This run uses the ASAP7 PDK with modified .lib files. The gates' delay, capacitance and power values were changed, so the results differ from those of the original ASAP7. The other PDK files (.lef, .gds, wire RC) are unchanged.

### config.mk
export PLATFORM = asap7
export DESIGN_NAME = uart_tx_arbiter_flat
export DESIGN_NICKNAME = d
export VERILOG_FILES = /design/src/rtl/uart_tx_arbiter_if.sv /design/src/rtl/uart_tx_arbiter.sv /design/src/flat_wrapper.sv
export SDC_FILE = /design/constraint.sdc
export NUM_CORES = 1
export LEC_CHECK = 0
export BUFFER_PORTS_ARGS = -buffer_cell BUFx2_ASAP7_75t_R
export CAP_MARGIN = 25
export CORE_UTILIZATION = 55
export CORNER = TC
export CTS_CLUSTER_DIAMETER = 15
export DETAILED_ROUTE_END_ITERATION = 10
export PLACE_DENSITY = 0.88
export REMOVE_ABC_BUFFERS = 1
export SYNTH_ARGS = -nofsm -noshare
export SYNTH_HDL_FRONTEND = slang
export SYNTH_SLANG_ARGS = --single-unit
export TC_NLDM_LIB_FILES = /design/modified/asap7sc7p5t_AO_RVT_TT_nldm_211120.lib /design/modified/asap7sc7p5t_INVBUF_RVT_TT_nldm_220122.lib /design/modified/asap7sc7p5t_OA_RVT_TT_nldm_211120.lib /design/modified/asap7sc7p5t_SIMPLE_RVT_TT_nldm_211120.lib /design/modified/asap7sc7p5t_SEQ_RVT_TT_nldm_220123.lib
### constraint.sdc
# times in ps, capacitances in fF
create_clock -name Clk -period 910 [get_ports Clk]
set_clock_uncertainty 15 [all_clocks]
set_input_delay 273 -clock Clk [delete_from_list [all_inputs] [get_ports Clk]]
set_output_delay 273 -clock Clk [all_outputs]
set_load 0.5 [all_outputs]
### src/rtl/uart_tx_arbiter_if.sv
// Requester byte streams and the TX FIFO write port for uart_tx_arbiter.
// The arbiter takes the master modport; the requesters and FIFO side take the slave modport.
interface uart_tx_arbiter_if #(
    parameter int cNumReq = 4
);
    logic [cNumReq-1:0]   ReqValid;
    logic [8*cNumReq-1:0] ReqData;
    logic [cNumReq-1:0]   ReqLast;
    logic [cNumReq-1:0]   ReqReady;
    logic                 TxFfFull;
    logic                 TxFfWrEn;
    logic [7:0]           TxFfWrData;

    modport master (
        input  ReqValid, ReqData, ReqLast, TxFfFull,
        output ReqReady, TxFfWrEn, TxFfWrData
    );

    modport slave (
        output ReqValid, ReqData, ReqLast, TxFfFull,
        input  ReqReady, TxFfWrEn, TxFfWrData
    );
endinterface

### src/rtl/uart_tx_arbiter.sv
// Packet-granular round-robin arbiter sharing one UART TX FIFO write port among cNumReq requesters.
// Define UART_TX_ARB_HDR_EN to prefix every grant with the header byte cHdrBase|owner.
module uart_tx_arbiter #(
    parameter int         cNumReq  = 4,
    parameter int         cMaxLen  = 16,
    parameter logic [7:0] cHdrBase = 8'hA0
) (
    input  logic                  Clk,
    input  logic                  RstB,
    uart_tx_arbiter_if.master     bus,
    output logic [cNumReq-1:0]    Grant,
    output logic                  Busy
);
    localparam int cIdxW = (cNumReq > 1) ? $clog2(cNumReq) : 1;
    localparam int cSumW = cIdxW + 1;

    if (cNumReq < 2 || cNumReq > 8) begin : g_bad_num_req
        $error("uart_tx_arbiter: cNumReq must be 2..8");
    end
    if (cMaxLen < 1 || cMaxLen > 255) begin : g_bad_max_len
        $error("uart_tx_arbiter: cMaxLen must be 1..255");
    end
    // The owner index is ORed into the low three header bits, so they must be free.
    if (cHdrBase[2:0] != 3'b000) begin : g_bad_hdr_base
        $error("uart_tx_arbiter: cHdrBase[2:0] must be zero");
    end

    typedef enum logic [1:0] {
        stIdle = 2'd0,
`ifdef UART_TX_ARB_HDR_EN
        stHdr  = 2'd2,
`endif
        stXfer = 2'd1
    } state_t;

    state_t             state_q;
    logic [cNumReq-1:0] grant_q;
    logic               busy_q;
    logic [cIdxW-1:0]   ptr_q;
    logic [cIdxW-1:0]   gidx_q;
    logic [7:0]         len_cnt_q;

    logic               any_valid_d;
    logic [cIdxW-1:0]   sel_idx_d;
    logic [cIdxW-1:0]   ptr_d;
    logic [7:0]         len_cnt_d;
    logic               xfer_d;
    logic               release_d;
    logic [cNumReq-1:0] req_ready_d;
    logic               wr_en_d;
    logic [7:0]         wr_data_d;

    // Round-robin search: the lowest offset from ptr_q with a valid byte wins.
    always_comb begin
        logic [cSumW-1:0] sum;
        logic [cIdxW-1:0] cand;
        any_valid_d = 1'b0;
        sel_idx_d   = ptr_q;
        for (int k = cNumReq - 1; k >= 0; k--) begin
            sum = {1'b0, ptr_q} + cSumW'(k);
            if (sum >= cSumW'(cNumReq)) begin
                sum = sum - cSumW'(cNumReq);
            end
            cand = sum[cIdxW-1:0];
            if (bus.ReqValid[cand]) begin
                any_valid_d = 1'b1;
                sel_idx_d   = cand;
            end
        end
    end

    assign ptr_d     = (gidx_q == cIdxW'(cNumReq - 1)) ? '0 : gidx_q + cIdxW'(1);
    assign len_cnt_d = len_cnt_q + 8'd1;

    always_comb begin
        // NOTE: every output of this block gets a default first, so no path can infer a latch.
        req_ready_d = '0;
        wr_en_d     = 1'b0;
        wr_data_d   = 8'h00;
        xfer_d      = 1'b0;
        if (!RstB) begin
            case (state_q)
                stXfer: begin
                    req_ready_d[gidx_q] = !bus.TxFfFull;
                    if (bus.ReqValid[gidx_q] && !bus.TxFfFull) begin
                        xfer_d    = 1'b1;
                        wr_en_d   = 1'b1;
                        wr_data_d = bus.ReqData[{gidx_q, 3'b000} +: 8];
                    end
                end
`ifdef UART_TX_ARB_HDR_EN
                stHdr: begin
                    if (!bus.TxFfFull) begin
                        wr_en_d   = 1'b1;
                        wr_data_d = cHdrBase | 8'(gidx_q);
                    end
                end
`endif
                default: ;
            endcase
        end
    end

    // Last byte and the cMaxLen limit on the same transfer are a single release.
    assign release_d = xfer_d && (bus.ReqLast[gidx_q] || len_cnt_d == 8'(cMaxLen));

    always_ff @(posedge Clk) begin
        // NOTE: non-blocking assignments so every register samples pre-edge values.
        if (RstB) begin
            state_q   <= stIdle;
            grant_q   <= '0;
            busy_q    <= 1'b0;
            ptr_q     <= '0;
            gidx_q    <= '0;
            len_cnt_q <= '0;
        end else begin
            case (state_q)
                stIdle: begin
                    if (any_valid_d) begin
                        gidx_q    <= sel_idx_d;
                        grant_q   <= cNumReq'(1) << sel_idx_d;
                        len_cnt_q <= '0;
                        busy_q    <= 1'b1;
`ifdef UART_TX_ARB_HDR_EN
                        state_q   <= stHdr;
`else
                        state_q   <= stXfer;
`endif
                    end
                end
`ifdef UART_TX_ARB_HDR_EN
                stHdr: begin
                    if (!bus.TxFfFull) begin
                        state_q <= stXfer;
                    end
                end
`endif
                stXfer: begin
                    if (xfer_d) begin
                        len_cnt_q <= len_cnt_d;
                        if (release_d) begin
                            grant_q <= '0;
                            busy_q  <= 1'b0;
                            ptr_q   <= ptr_d;
                            state_q <= stIdle;
                        end
                    end
                end
                default: state_q <= stIdle;
            endcase
        end
    end

    assign bus.ReqReady   = req_ready_d;
    assign bus.TxFfWrEn   = wr_en_d;
    assign bus.TxFfWrData = wr_data_d;
    assign Grant          = grant_q;
    assign Busy           = busy_q;
endmodule

### src/flat_wrapper.sv
// flat-port wrapper written by rule: the top's interface ports become plain ports
module uart_tx_arbiter_flat 
#(
    parameter int         cNumReq  = 4,
    parameter int         cMaxLen  = 16,
    parameter logic [7:0] cHdrBase = 8'hA0
)
  (Clk, RstB, Grant, Busy, bus_ReqValid, bus_ReqData, bus_ReqLast, bus_TxFfFull, bus_ReqReady, bus_TxFfWrEn, bus_TxFfWrData);
  uart_tx_arbiter_if #(.cNumReq(cNumReq)) bus_i ();
  input  logic Clk;
  input  logic RstB;
  output logic [cNumReq-1:0] Grant;
  output logic Busy;
  input wire logic [$bits(bus_i.ReqValid)-1:0] bus_ReqValid;
  input wire logic [$bits(bus_i.ReqData)-1:0] bus_ReqData;
  input wire logic [$bits(bus_i.ReqLast)-1:0] bus_ReqLast;
  input wire logic [$bits(bus_i.TxFfFull)-1:0] bus_TxFfFull;
  output wire logic [$bits(bus_i.ReqReady)-1:0] bus_ReqReady;
  output wire logic [$bits(bus_i.TxFfWrEn)-1:0] bus_TxFfWrEn;
  output wire logic [$bits(bus_i.TxFfWrData)-1:0] bus_TxFfWrData;
  assign bus_i.ReqValid = bus_ReqValid;
  assign bus_i.ReqData = bus_ReqData;
  assign bus_i.ReqLast = bus_ReqLast;
  assign bus_i.TxFfFull = bus_TxFfFull;
  assign bus_ReqReady = bus_i.ReqReady;
  assign bus_TxFfWrEn = bus_i.TxFfWrEn;
  assign bus_TxFfWrData = bus_i.TxFfWrData;
  uart_tx_arbiter #(.cNumReq(cNumReq), .cMaxLen(cMaxLen), .cHdrBase(cHdrBase)) u_core (.Clk(Clk), .RstB(RstB), .bus(bus_i), .Grant(Grant), .Busy(Busy));
endmodule
### asap7_excerpts/config.mk
# Excerpt of asap7/config.mk
# A value set with ?= is a default, which the design's own settings replace.
export DONT_USE_CELLS          = *x1p*_ASAP7* *xp*_ASAP7*
export DONT_USE_CELLS          += SDF* ICG*
export IO_PLACER_H             ?= M4
export IO_PLACER_V             ?= M5
export MIN_ROUTING_LAYER       ?= M2
export MIN_CLK_ROUTING_LAYER   ?= M4
export MAX_ROUTING_LAYER       ?= M7
### asap7_excerpts/tech.lef
# Excerpt of asap7/lef/asap7_tech_1x_201209.lef
LAYER M1
  TYPE ROUTING ;
  DIRECTION VERTICAL ;
  PITCH 0.036 ;
  WIDTH 0.018 ;
END M1
LAYER M2
  TYPE ROUTING ;
  DIRECTION HORIZONTAL ;
  WIDTH 0.018 ;
  PITCH 0.045 0.036 ;
END M2
LAYER M3
  TYPE ROUTING ;
  DIRECTION VERTICAL ;
  PITCH 0.036 ;
  WIDTH 0.018 ;
END M3
LAYER M4
  TYPE ROUTING ;
  DIRECTION HORIZONTAL ;
  PITCH 0.048 ;
  WIDTH 0.024 ;
END M4
LAYER M5
  TYPE ROUTING ;
  DIRECTION VERTICAL ;
  PITCH 0.048 ;
  WIDTH 0.024 ;
END M5
LAYER M6
  TYPE ROUTING ;
  DIRECTION HORIZONTAL ;
  PITCH 0.064 ;
  WIDTH 0.032 ;
END M6
LAYER M7
  TYPE ROUTING ;
  DIRECTION VERTICAL ;
  PITCH 0.064 ;
  WIDTH 0.032 ;
  TYPE ROUTING ;
  DIRECTION VERTICAL ;
END M7
# Excerpt of asap7/lef/asap7sc7p5t_28_R_1x_220121a.lef
SITE asap7sc7p5t
  CLASS CORE ;
  SIZE 0.054 BY 0.270 ;
END asap7sc7p5t
### asap7_excerpts/setRC.tcl
# Excerpt of asap7/setRC.tcl
# kohm/um and fF/um, for estimates until the routed wires are extracted.
set_layer_rc -layer M2 -resistance 4.62311E-02 -capacitance 1.84542E-01
set_layer_rc -layer M3 -resistance 3.63251E-02 -capacitance 1.53955E-01
set_layer_rc -layer M4 -resistance 2.03083E-02 -capacitance 1.89434E-01
set_layer_rc -layer M5 -resistance 1.93005E-02 -capacitance 1.71593E-01
set_layer_rc -layer M6 -resistance 1.18619E-02 -capacitance 1.76146E-01
set_layer_rc -layer M7 -resistance 1.25311E-02 -capacitance 1.47030E-01
set_wire_rc -signal -resistance 3.23151E-02 -capacitance 1.73323E-01
set_wire_rc -clock -resistance 5.13971E-02 -capacitance 1.44549E-01
### asap7_excerpts/modified/cells.lib
/* Modified .lib (not the original ASAP7 values) */
/* Excerpt of the modified library that the flow read. Cells: for some kinds of gate, the type with
   the most total area after synthesis (run 1). Some cells of the worst setup path after layout (run
   1) are included. Some of that path's arcs have their delay table, with only the index points near
   the path's slews and loads. Where several tables fit an arc's edges, the slowest sets its delay;
   tables that set no delay on this path are left out. Further tables are examples, with their first
   few index points only. All files have the units and conditions of the first. Other cells,
   attributes and tables are omitted. */
/* /design/modified/asap7sc7p5t_AO_RVT_TT_nldm_211120.lib (modified) */
library (asap7sc7p5t_AO_RVT_TT_nldm_211120) {
  delay_model : table_lookup;
  capacitive_load_unit (1,ff);
  leakage_power_unit : "1pW";
  time_unit : "1ps";
  voltage_unit : "1V";
  nom_voltage : 0.7;
  lu_table_template (delay_template_7x7_x1) {
    variable_1 : input_net_transition;
    variable_2 : total_output_net_capacitance;
  }
  power_lut_template (power_template_7x7_x1) {
    variable_1 : input_transition_time;
    variable_2 : total_output_net_capacitance;
  }
  cell (AO21x1_ASAP7_75t_R) {
    area : 0.08748;
    leakage_power () {
      value : 72.7998;
    }
    pin (Y) {
      direction : output;
      function : "(A1 * A2) + (B)";
      timing () {
        related_pin : "A1";
        timing_sense : positive_unate;
        timing_type : combinational;
        cell_rise (delay_template_7x7_x1) {
          index_1 ("5, 10");
          index_2 ("0.72, 1.44, 2.88");
          values ( \
            "20.5308, 24.5604, 31.8827", \
            "21.895, 25.9227, 33.2383" \
          );
        }
      }
      internal_power () {
        related_pin : "B";
        when : "(!A1 * !A2)";
        rise_power (power_template_7x7_x1) {
          index_1 ("5, 10");
          index_2 ("0.72, 1.44");
          values ( \
            "0.147565, 0.153484", \
            "0.141492, 0.147076" \
          );
        }
      }
    }
    pin (A1) {
      direction : input;
      capacitance : 0.67279;
    }
    pin (A2) {
      direction : input;
      capacitance : 0.689724;
    }
    pin (B) {
      direction : input;
      capacitance : 0.690592;
    }
  }
}
/* /design/modified/asap7sc7p5t_INVBUF_RVT_TT_nldm_220122.lib (modified) */
library (asap7sc7p5t_INVBUF_RVT_TT_nldm_211120) {
  lu_table_template (delay_template_7x7_x1) {
    variable_1 : input_net_transition;
    variable_2 : total_output_net_capacitance;
  }
  cell (BUFx2_ASAP7_75t_R) {
    area : 0.0729;
    leakage_power () {
      value : 143.247;
    }
    pin (Y) {
      direction : output;
      function : "A";
      timing () {
        related_pin : "A";
        timing_sense : positive_unate;
        timing_type : combinational;
        cell_fall (delay_template_7x7_x1) {
          index_1 ("5, 10, 20");
          index_2 ("1.44, 2.88, 5.76, 11.52");
          values ( \
            "14.9599, 17.4293, 21.6922, 29.5315", \
            "16.325, 18.812, 23.0754, 30.9151", \
            "19.3058, 21.7235, 25.9326, 33.8549" \
          );
        }
      }
    }
    pin (A) {
      direction : input;
      capacitance : 0.635792;
    }
  }
  cell (INVx1_ASAP7_75t_R) {
    area : 0.04374;
    leakage_power () {
      value : 44.5082;
    }
    pin (Y) {
      direction : output;
      function : "!A";
      timing () {
        related_pin : "A";
        timing_sense : negative_unate;
        timing_type : combinational;
        cell_fall (delay_template_7x7_x1) {
          index_1 ("20, 40, 80, 160");
          index_2 ("5.76, 11.52");
          values ( \
            "34.3443, 57.5348", \
            "43.4608, 66.5322", \
            "58.4567, 84.3649", \
            "79.0231, 114.24" \
          );
        }
      }
    }
    pin (A) {
      direction : input;
      capacitance : 0.68812;
    }
  }
}
/* /design/modified/asap7sc7p5t_OA_RVT_TT_nldm_211120.lib (modified) */
library (asap7sc7p5t_OA_RVT_TT_nldm_211120) {
  lu_table_template (delay_template_7x7_x1) {
    variable_1 : input_net_transition;
    variable_2 : total_output_net_capacitance;
  }
  power_lut_template (power_template_7x7_x1) {
    variable_1 : input_transition_time;
    variable_2 : total_output_net_capacitance;
  }
  cell (OA211x2_ASAP7_75t_R) {
    area : 0.11664;
    leakage_power () {
      value : 87.1453;
    }
    pin (Y) {
      direction : output;
      function : "(A1 * B * C) + (A2 * B * C)";
      timing () {
        related_pin : "A2";
        timing_sense : positive_unate;
        timing_type : combinational;
        cell_rise (delay_template_7x7_x1) {
          index_1 ("10, 20, 40");
          index_2 ("1.44, 2.88");
          values ( \
            "27.213, 31.3922", \
            "30.2905, 34.5011", \
            "35.9643, 40.1184" \
          );
        }
      }
      timing () {
        related_pin : "C";
        timing_sense : positive_unate;
        timing_type : combinational;
        when : "(A1 * A2 * B)";
        cell_fall (delay_template_7x7_x1) {
          index_1 ("40, 80, 160");
          index_2 ("1.44, 2.88");
          values ( \
            "50.2717, 54.3805", \
            "64.7322, 68.9079", \
            "87.364, 92.0063" \
          );
        }
      }
      internal_power () {
        related_pin : "C";
        when : "(!A1 * A2 * B)";
        rise_power (power_template_7x7_x1) {
          index_1 ("5, 10, 20");
          index_2 ("1.44, 2.88, 5.76");
          values ( \
            "0.198872, 0.205404, 0.21375", \
            "0.196789, 0.203468, 0.212388", \
            "0.195305, 0.201472, 0.209856" \
          );
        }
      }
    }
    pin (A1) {
      direction : input;
      capacitance : 0.624758;
    }
    pin (A2) {
      direction : input;
      capacitance : 0.661642;
    }
    pin (B) {
      direction : input;
      capacitance : 0.504079;
    }
    pin (C) {
      direction : input;
      capacitance : 0.517701;
    }
  }
}
/* /design/modified/asap7sc7p5t_SIMPLE_RVT_TT_nldm_211120.lib (modified) */
library (asap7sc7p5t_SIMPLE_RVT_TT_nldm_211120) {
  lu_table_template (delay_template_7x7_x1) {
    variable_1 : input_net_transition;
    variable_2 : total_output_net_capacitance;
  }
  cell (AND2x2_ASAP7_75t_R) {
    area : 0.08748;
    leakage_power () {
      value : 149.786;
    }
    pin (Y) {
      direction : output;
      function : "(A * B)";
      timing () {
        related_pin : "A";
        timing_sense : positive_unate;
        timing_type : combinational;
        cell_rise (delay_template_7x7_x1) {
          index_1 ("5, 10");
          index_2 ("1.44, 2.88, 5.76");
          values ( \
            "17.8557, 21.1482, 26.8688", \
            "18.9687, 22.2513, 27.9939" \
          );
        }
      }
    }
    pin (A) {
      direction : input;
      capacitance : 0.570325;
    }
    pin (B) {
      direction : input;
      capacitance : 0.62106;
    }
  }
  cell (NAND2x1_ASAP7_75t_R) {
    area : 0.08748;
    leakage_power () {
      value : 100.359;
    }
    pin (Y) {
      direction : output;
      function : "(!A) + (!B)";
      timing () {
        related_pin : "A";
        timing_sense : negative_unate;
        timing_type : combinational;
        cell_rise (delay_template_7x7_x1) {
          index_1 ("5, 10, 20");
          index_2 ("0.72, 1.44");
          values ( \
            "13.3865, 17.2103", \
            "15.5993, 19.5487", \
            "20.3184, 24.1933" \
          );
        }
      }
    }
    pin (A) {
      direction : input;
      capacitance : 1.03969;
    }
    pin (B) {
      direction : input;
      capacitance : 1.03985;
    }
  }
  cell (NOR2x1_ASAP7_75t_R) {
    area : 0.08748;
    leakage_power () {
      value : 70.574;
    }
    pin (Y) {
      direction : output;
      function : "(!A * !B)";
      timing () {
        related_pin : "A";
        timing_sense : negative_unate;
        timing_type : combinational;
        cell_rise (delay_template_7x7_x1) {
          index_1 ("5, 10");
          index_2 ("0.72, 1.44, 2.88");
          values ( \
            "13.8642, 18.0554, 26.312", \
            "16.1104, 20.3346, 28.6341" \
          );
        }
      }
    }
    pin (A) {
      direction : input;
      capacitance : 1.27173;
    }
    pin (B) {
      direction : input;
      capacitance : 1.29182;
    }
  }
  cell (OR2x2_ASAP7_75t_R) {
    area : 0.08748;
    leakage_power () {
      value : 103.628;
    }
    pin (Y) {
      direction : output;
      function : "(A) + (B)";
    }
    pin (A) {
      direction : input;
      capacitance : 0.694202;
    }
    pin (B) {
      direction : input;
      capacitance : 0.713447;
    }
  }
  cell (OR3x1_ASAP7_75t_R) {
    area : 0.08748;
    pin (Y) {
      direction : output;
      function : "(A) + (B) + (C)";
      timing () {
        related_pin : "C";
        timing_sense : positive_unate;
        timing_type : combinational;
        cell_rise (delay_template_7x7_x1) {
          index_1 ("10, 20, 40");
          index_2 ("2.88, 5.76");
          values ( \
            "26.294, 38.3497", \
            "29.5339, 41.6046", \
            "34.3388, 46.4355" \
          );
        }
      }
    }
    pin (A) {
      direction : input;
      capacitance : 0.810367;
    }
    pin (B) {
      direction : input;
      capacitance : 0.757695;
    }
    pin (C) {
      direction : input;
      capacitance : 0.758087;
    }
  }
  cell (XNOR2x2_ASAP7_75t_R) {
    area : 0.16038;
    leakage_power () {
      value : 248.364;
    }
    pin (Y) {
      direction : output;
      function : "(A * B) + (!A * !B)";
      timing () {
        related_pin : "A";
        timing_sense : positive_unate;
        timing_type : combinational;
        when : "B";
        cell_rise (delay_template_7x7_x1) {
          index_1 ("5, 10");
          index_2 ("1.44, 2.88");
          values ( \
            "31.0583, 36.2998", \
            "32.6959, 37.9367" \
          );
        }
      }
    }
    pin (A) {
      direction : input;
      capacitance : 1.06992;
    }
    pin (B) {
      direction : input;
      capacitance : 1.03438;
    }
  }
}
/* /design/modified/asap7sc7p5t_SEQ_RVT_TT_nldm_220123.lib (modified) */
library (asap7sc7p5t_SEQ_RVT_TT_nldm_220123) {
  lu_table_template (delay_template_7x7) {
    variable_1 : input_net_transition;
    variable_2 : total_output_net_capacitance;
  }
  power_lut_template (passive_power_template_7x1) {
    variable_1 : input_transition_time;
  }
  cell (DFFHQNx1_ASAP7_75t_R) {
    area : 0.2916;
    leakage_power () {
      value : 197.574;
    }
    pin (QN) {
      direction : output;
      function : "IQN";
      timing () {
        related_pin : "CLK";
        timing_sense : non_unate;
        timing_type : rising_edge;
        cell_rise (delay_template_7x7) {
          index_1 ("5, 10, 20");
          index_2 ("0.72, 1.44");
          values ( \
            "43.1348, 47.6178", \
            "44.7224, 49.2105", \
            "47.72, 52.2094" \
          );
        }
      }
    }
    pin (CLK) {
      direction : input;
      capacitance : 0.479483;
      internal_power () {
        when : "(!D * !QN)";
        fall_power (passive_power_template_7x1) {
          index_1 ("5, 10, 20");
          values ( \
            "0.533668, 0.530477, 0.524991" \
          );
        }
      }
    }
    pin (D) {
      direction : input;
      capacitance : 0.56441;
    }
    ff (IQN,IQNN) {
      clocked_on : "CLK";
      next_state : "!D";
    }
  }
}
Results with the modified .lib:
# ---- Cells and area after synthesis (run 1), for the excerpt's cell types
# lib_cell count total_area_um2
set synth_cell_usage {}
lappend synth_cell_usage {DFFHQNx1 17 4.957}
lappend synth_cell_usage {OA211x2 22 2.566}
lappend synth_cell_usage {AO21x1 19 1.662}
lappend synth_cell_usage {AND2x2 18 1.575}
lappend synth_cell_usage {OR2x2 14 1.225}
lappend synth_cell_usage {INVx1 21 0.919}
lappend synth_cell_usage {OR3x1 9 0.787}
lappend synth_cell_usage {BUFx2 10 0.729}
lappend synth_cell_usage {NAND2x1 6 0.525}
lappend synth_cell_usage {NOR2x1 3 0.262}
lappend synth_cell_usage {XNOR2x2 1 0.160}
lappend synth_cell_usage {{other types (19)} 49 6.240}
lappend synth_cell_usage {{all cells} 189 21.608}

# ---- Cell delays on the worst setup path of the routed design (run 1)
# Loads are pin plus wire capacitance. Wire resistance can move a delay away from a plain table lookup.
dict set report layout_launch {
  kind {input -> output}
  input_arrival_ps 273.0
}
# lib_cell arc edge_in_out input_wire_delay_ps input_slew_ps output_load_fF arc_delay_ps t_out_ps
set layout_arcs {}
lappend layout_arcs {BUFx2 {A -> Y} {fall -> fall} 0.0 0.1 6.75 21.3 294.4}
lappend layout_arcs {INVx1 {A -> Y} {fall -> rise} 0.8 23.2 2.96 28.0 323.1}
lappend layout_arcs {OA211x2 {A2 -> Y} {rise -> rise} 0.2 38.5 2.27 37.9 361.1}
lappend layout_arcs {OR3x1 {C -> Y} {rise -> rise} 0.1 19.9 4.36 35.6 396.9}
lappend layout_arcs {INVx1 {A -> Y} {rise -> fall} 0.2 45.0 7.29 50.9 448.0}
lappend layout_arcs {OA211x2 {C -> Y} {fall -> fall} 1.6 72.7 0.69 59.9 509.6}
lappend layout_arcs {BUFx2 {A -> Y} {fall -> fall} 0.1 14.1 0.67 16.2 525.8}
dict set report layout_path_end {
  t_arrival_ps 525.9
  required_time_ps 622.0
  slack_ps 96.1
}

Results with the modified .lib:
==> results of run 1 <==
-- worst max-delay path: cells and delay by family --
family	cells	cell delay, ps
and+or+nand+nor	1	36
AOI/OAI and AO/OA	2	98
buffers and inverters	4	116
-- worst min-delay path by stage --
stage | startpoint | to | depth (start not counted)
global route | u_core.Grant[2] | u_core.Grant[2] | 2
CTS | u_core.Grant[2] | u_core.Grant[2] | 2
global placement | u_core.Grant[1] | u_core.Grant[1] | 2
detailed placement | u_core.Grant[2] | u_core.Grant[2] | 2
floorplan | u_core.Grant[0] | u_core.Grant[0] | 2
finish | u_core.Grant[2] | u_core.Grant[2] | 2
-- per-layer routing --
layer	part of all wire (%)	wire, um	GRT usage, %
M2	34	151	17.5
M3	42	189	14.0
M4	18	83	6.82
M5	5.6	25	4.06
M6	0	0	0
M7	0	0	0
-- final cells by class --
class | instances | area share, %
multi-input combinational | 136 | 54.4
sequential | 17 | 18.8
timing repair buffer | 62 | 17.3
tap | 44 | 4.87
inverter | 21 | 3.49
clock buffer | 4 | 1.11
-- registers in the layout, indices dropped and copies added, names as in the netlist --
| signal | count |
|---|---|
| u_core.gidx_q | 2 |
| u_core.Grant | 4 |
| u_core.len_cnt_q | 8 |
| u_core.ptr_q | 2 |
| u_core.state_q | 1 |
-- cells by family (layout without fill, tap and decap cells) --
kind of cell    after synthesis  count (layout)  synth area share (%)
xor+xnor                      2               2                  1.48
compound gates               68              68                  36.6
buf+inv                      36              87                  10.7
flops                        17              17                  22.9
simple gates                 66              66                  28.2
-- metrics by stage --
stage | setup slack [ps] | hold slack, ps
3_3_place_gp | 100 | 53.4
5_1_grt | 87.5 | 55.7
2_1_floorplan | 158 | 52.6
6_report | 96.1 | 53.7
4_1_cts | 97.2 | 54.0
3_5_place_dp | 97.3 | 54.1
-- where the power goes --
| group | switching [uW] | total, uW | internal [uW] |
|---|---|---|---|
| sequential | 1.77 | 23.5 | 21.7 |
| combinational | 12.6 | 28.8 | 16.2 |
| clock | 7.07 | 13.2 | 6.17 |
-- cells in the final DEF (no fill, tap or decap), types with 2 or more instances in the layout --
cell,netlist,routed
AND2x2,18,18
AND3x1,6,6
AO21x1,19,19
AO22x1,4,4
AOI22x1,3,3
BUFx2,10,64
BUFx3,1,2
DFFHQNx1,17,17
INVx1,21,21
NAND2x1,6,6
NOR2x1,3,3
OA211x2,22,22
OA21x2,3,3
OA31x2,2,2
OAI21x1,10,10
OR2x2,14,14
OR3x1,9,9
OR4x1,2,2
OR5x1,5,5
==> flow_metrics.tcl, run 1 <==
set metrics [dict create \
    period_minus_slack_ps 814 \
    clock_tree.root_cell "BUFx2" \
    grt_first_pass_wirelength_um 752 \
    reg2regPathDepth 5 \
    finalPower_uw 65.5 \
    drtIter0Drc 54 \
    synth_top_flop_cell "DFFHQNx1" \
    maxCapViolCount 0 \
    synthCells 189 \
    ys_top_cells_by_count "22 x OA211x2, 21 x INVx1, 19 x AO21x1" \
    cts_max_level 1 \
    ys_ff_latch 17 \
    cts_resized 0 \
    layout.cells.non_filler 284 \
    netlist_area_um2 21.6 \
    final_area_um2 26.3 \
    endpoint_kind "output pin" \
    yosys_warnings 1 \
    cts_buffers 3 \
    r2r-end "u_core.len_cnt_q[0]" \
    gp_congestion 0.564 \
    dpl.hpwl_um 364 \
    fp.dieW_um 8.27 \
    hold_viol 0 \
    grt_usage_pct 8.50 \
    die_h_um 8.27 \
    dp_cells 280 \
    ys_seq_area_share_pct 22.9 \
    yosys.area.top_type_share_pct 22.9 \
    numClockSinks 17 \
    fin_util_pct 71.4 \
    final-seq-area_um2 4.96 \
    synth_area_leaders "DFFHQNx1 23%, OA211x2 12%, AO21x1 7.7%" \
    ir_worst_vdd_v 0.000825 \
    n_antenna_cell 0 \
    post-synth-top-count-cell "OA211x2" \
    vias 1891 \
    path_cells "BUFx2, INVx1, OA211x2, OR3x1, INVx1, OA211x2, BUFx2" \
    multi_input_area_um2 14.3 \
    worstPathArrival_ps 526 \
    cts.hold.buffers_added 0 \
    antenna_left 0 \
    p_leak_uw 0.0192 \
    port_buffers 60 \
    avgRoutedWirePerCell_um 1.58 \
    r2r_slack_ps 458 \
    cts_tree "built" \
    cts_setup_buffers 0 \
    p_per_area_nw_per_um2 2490 \
    avgSynthCellArea_um2 0.114 \
    placed_area_um2 26.0 \
    synth_top_cell_by_area "DFFHQNx1" \
    status "finished, final reports clean" \
    crit_slowest_cell "OA211x2" \
    tightest_slew_ps 129 \
    ioPinCount 61 \
    finalSetupTns_ps 0 \
    crit_type "input pin to output pin" \
    cp_slowest_stage_delay_ps 60 \
    clock.fmax_mhz 1230 \
    via_per_inst 6.66 \
    final_nets 284 \
    grt_max_degree 30 \
    row_count 22 \
    async_reset_ff_share_pct 0 \
    cp-start-kind "input pin" \
    drive_above_1_share_pct 55.4 \
    hp-class "register to register" \
    dr.pass1.iters 3 \
    slew_headroom_pct 59.6 \
    core_um2 36.9 \
    clkTransAtPathRegs_ps 24 \
    initial_core_util_pct 58.6 \
    startpoint "bus_ReqValid[2]" \
    grt_pass1_vias 1779 \
    finalMaxSlewViolations 0 \
    cp-endpoint "bus_TxFfWrData[3]" \
    insertion_delay_ps 37 \
    reg2reg_from "u_core.gidx_q[0]" \
    setup_viol 0 \
    die_area_um2 68.3 \
    rsz0062_at_grt "no" \
    cts_buffer_depth 2 \
    drc 0 \
    crit_fanout 11 \
    required_ps 622 \
    grt_overflow 0 \
    synth_cell_types 30 \
    layout-area-overhead-vs-synth_pct 21.9 \
    fillers 210 \
    routed_wirelength_um 450 \
    finalCritPeriodShare_pct 89.4 \
]
(Power assumes the default switching activity.)
==> run 2, diff against run 1 <==
Clock period 910 ps to 970 ps, I/O delays scaled along.
Results with the modified .lib:
==> flow_metrics.tcl, run 2 (synthesis results as in run 1) <==
set metrics [dict create \
    layout_common_cells "64 x BUFx2, 22 x OA211x2, 21 x INVx1" \
    die_h_um 8.27 \
    insertion_delay_ps 37 \
    dr.pass1.iters 4 \
    reg2regPathDepth 5 \
    dp_cells 279 \
    top_register "u_core.len_cnt_q" \
    fp.dieW_um 8.27 \
    finalCritPeriodShare_pct 88.1 \
    grt_max_degree 30 \
    ir_worst_vdd_v 0.000783 \
    cts_buffers 3 \
    rsz0062_at_grt "no" \
    finalPower_uw 61.2 \
    clock.fmax_mhz 1170 \
    r2r_slack_ps 514 \
    numClockSinks 17 \
    antenna_left 0 \
    setup_viol 0 \
    cts_tree "built" \
    reg2reg_from "u_core.gidx_q[0]" \
    die_area_um2 68.3 \
    core_um2 36.9 \
    avgRoutedWirePerCell_um 1.63 \
    grt_first_pass_wirelength_um 775 \
    hold-path-endpoint "u_core.Grant[0]" \
    n_antenna_cell 0 \
    period_minus_slack_ps 855 \
    holdPathStages 2 \
    maxCapViolCount 0 \
    status "finished, final reports clean" \
    tightest_slew_ps 179 \
    cp-start-kind "input pin" \
    finalMaxSlewViolations 0 \
    cts_setup_buffers 0 \
    ioPinCount 61 \
    grt_overflow 0 \
    layout-area-overhead-vs-synth_pct 21.5 \
    worstPathArrival_ps 549 \
    cts_buffer_depth 2 \
    via_per_inst 6.72 \
    crit_type "input pin to output pin" \
    clkTransAtPathRegs_ps 23 \
    routed_wirelength_um 462 \
    drive_above_1_share_pct 55.2 \
    endpoint_kind "output pin" \
    cts.hold.buffers_added 0 \
    placed_area_um2 26.0 \
    port_buffers 60 \
    slew_headroom_pct 44.1 \
    grt_usage_pct 8.72 \
    initial_core_util_pct 58.6 \
    hp-start "u_core.Grant[0]" \
    vias 1903 \
    layout_commonest_cell "BUFx2" \
    gp_congestion 0.567 \
    row_count 22 \
    drc 0 \
    finalSetupTns_ps 0 \
    layout.cells.non_filler 283 \
    dpl.hpwl_um 369 \
    drtIter0Drc 54 \
    r2r-end "u_core.len_cnt_q[0]" \
    cts_resized 0 \
    crit_fanout 11 \
    final_area_um2 26.2 \
    final_nets 283 \
    largest_reg_flops 8 \
    grt_pass1_vias 1861 \
    p_leak_uw 0.0191 \
    clock_tree.root_cell "BUFx2" \
    cts_max_level 1 \
    p_per_area_nw_per_um2 2330 \
    required_ps 664 \
    hp-class "register to register" \
    hold_viol 0 \
]
## run 2: stage by stage
step	hold WS [ps]	utilization (%)	setup WS, ps
after floorplan	52.6	-	182
after global placement	53.4	70.4	125
after detailed placement	54.1	70.4	119
after CTS	54.1	71.1	118
after global routing	56.2	71.1	109
final	53.6	71.1	115
## run 2: how the worst max path moves through the flow
stage	from	end	slack [ps]	cells past startpoint
CTS	bus_ReqValid[2]	bus_TxFfWrData[2]	118	7
finish	bus_ReqValid[2]	bus_TxFfWrData[5]	115	7
global route	bus_ReqValid[2]	bus_TxFfWrData[5]	109	7
floorplan	bus_ReqValid[3]	bus_TxFfWrData[0]	182	5
detailed placement	bus_ReqValid[2]	bus_TxFfWrData[2]	119	7
global placement	bus_ReqValid[2]	bus_TxFfWrData[2]	125	7
## run 2: critical path, stage by stage
cell and delay [ps]:
BUFx2 21, INVx1 28, OA211x2 38, OR3x1 36
INVx1 53, OA211x2 62, BUFx2 17
## run 2: final cells by class
type | instances | area, um^2
repair buffers | 61 | 4.46
inverters | 21 | 0.919
well taps | 44 | 1.28
flip-flops and latches | 17 | 4.96
multi-input cells | 136 | 14.3
fillers | 212 | 10.6
clock buffers | 4 | 0.292
## run 2: routing by layer
metal  up-vias  part of all wire (%)  global-route usage, %  wire, um
M7           -                     0                      0         0
M6           0                     0                      0         0
M5           0                   4.5                   3.16        21
M4          32                    18                   6.82        85
M3         146                    42                   14.7       196
M2         951                    34                   18.6       159
M1         774                     -                      -         -
## run 2: report_power, final
| group | internal (uW) | switching [uW] | leakage, uW |
|---|---|---|---|
| Sequential | 20.4 | 1.67 | 0.00323 |
| Clock | 5.79 | 6.49 | 0.000286 |
| Combinational | 15.0 | 11.9 | 0.0156 |
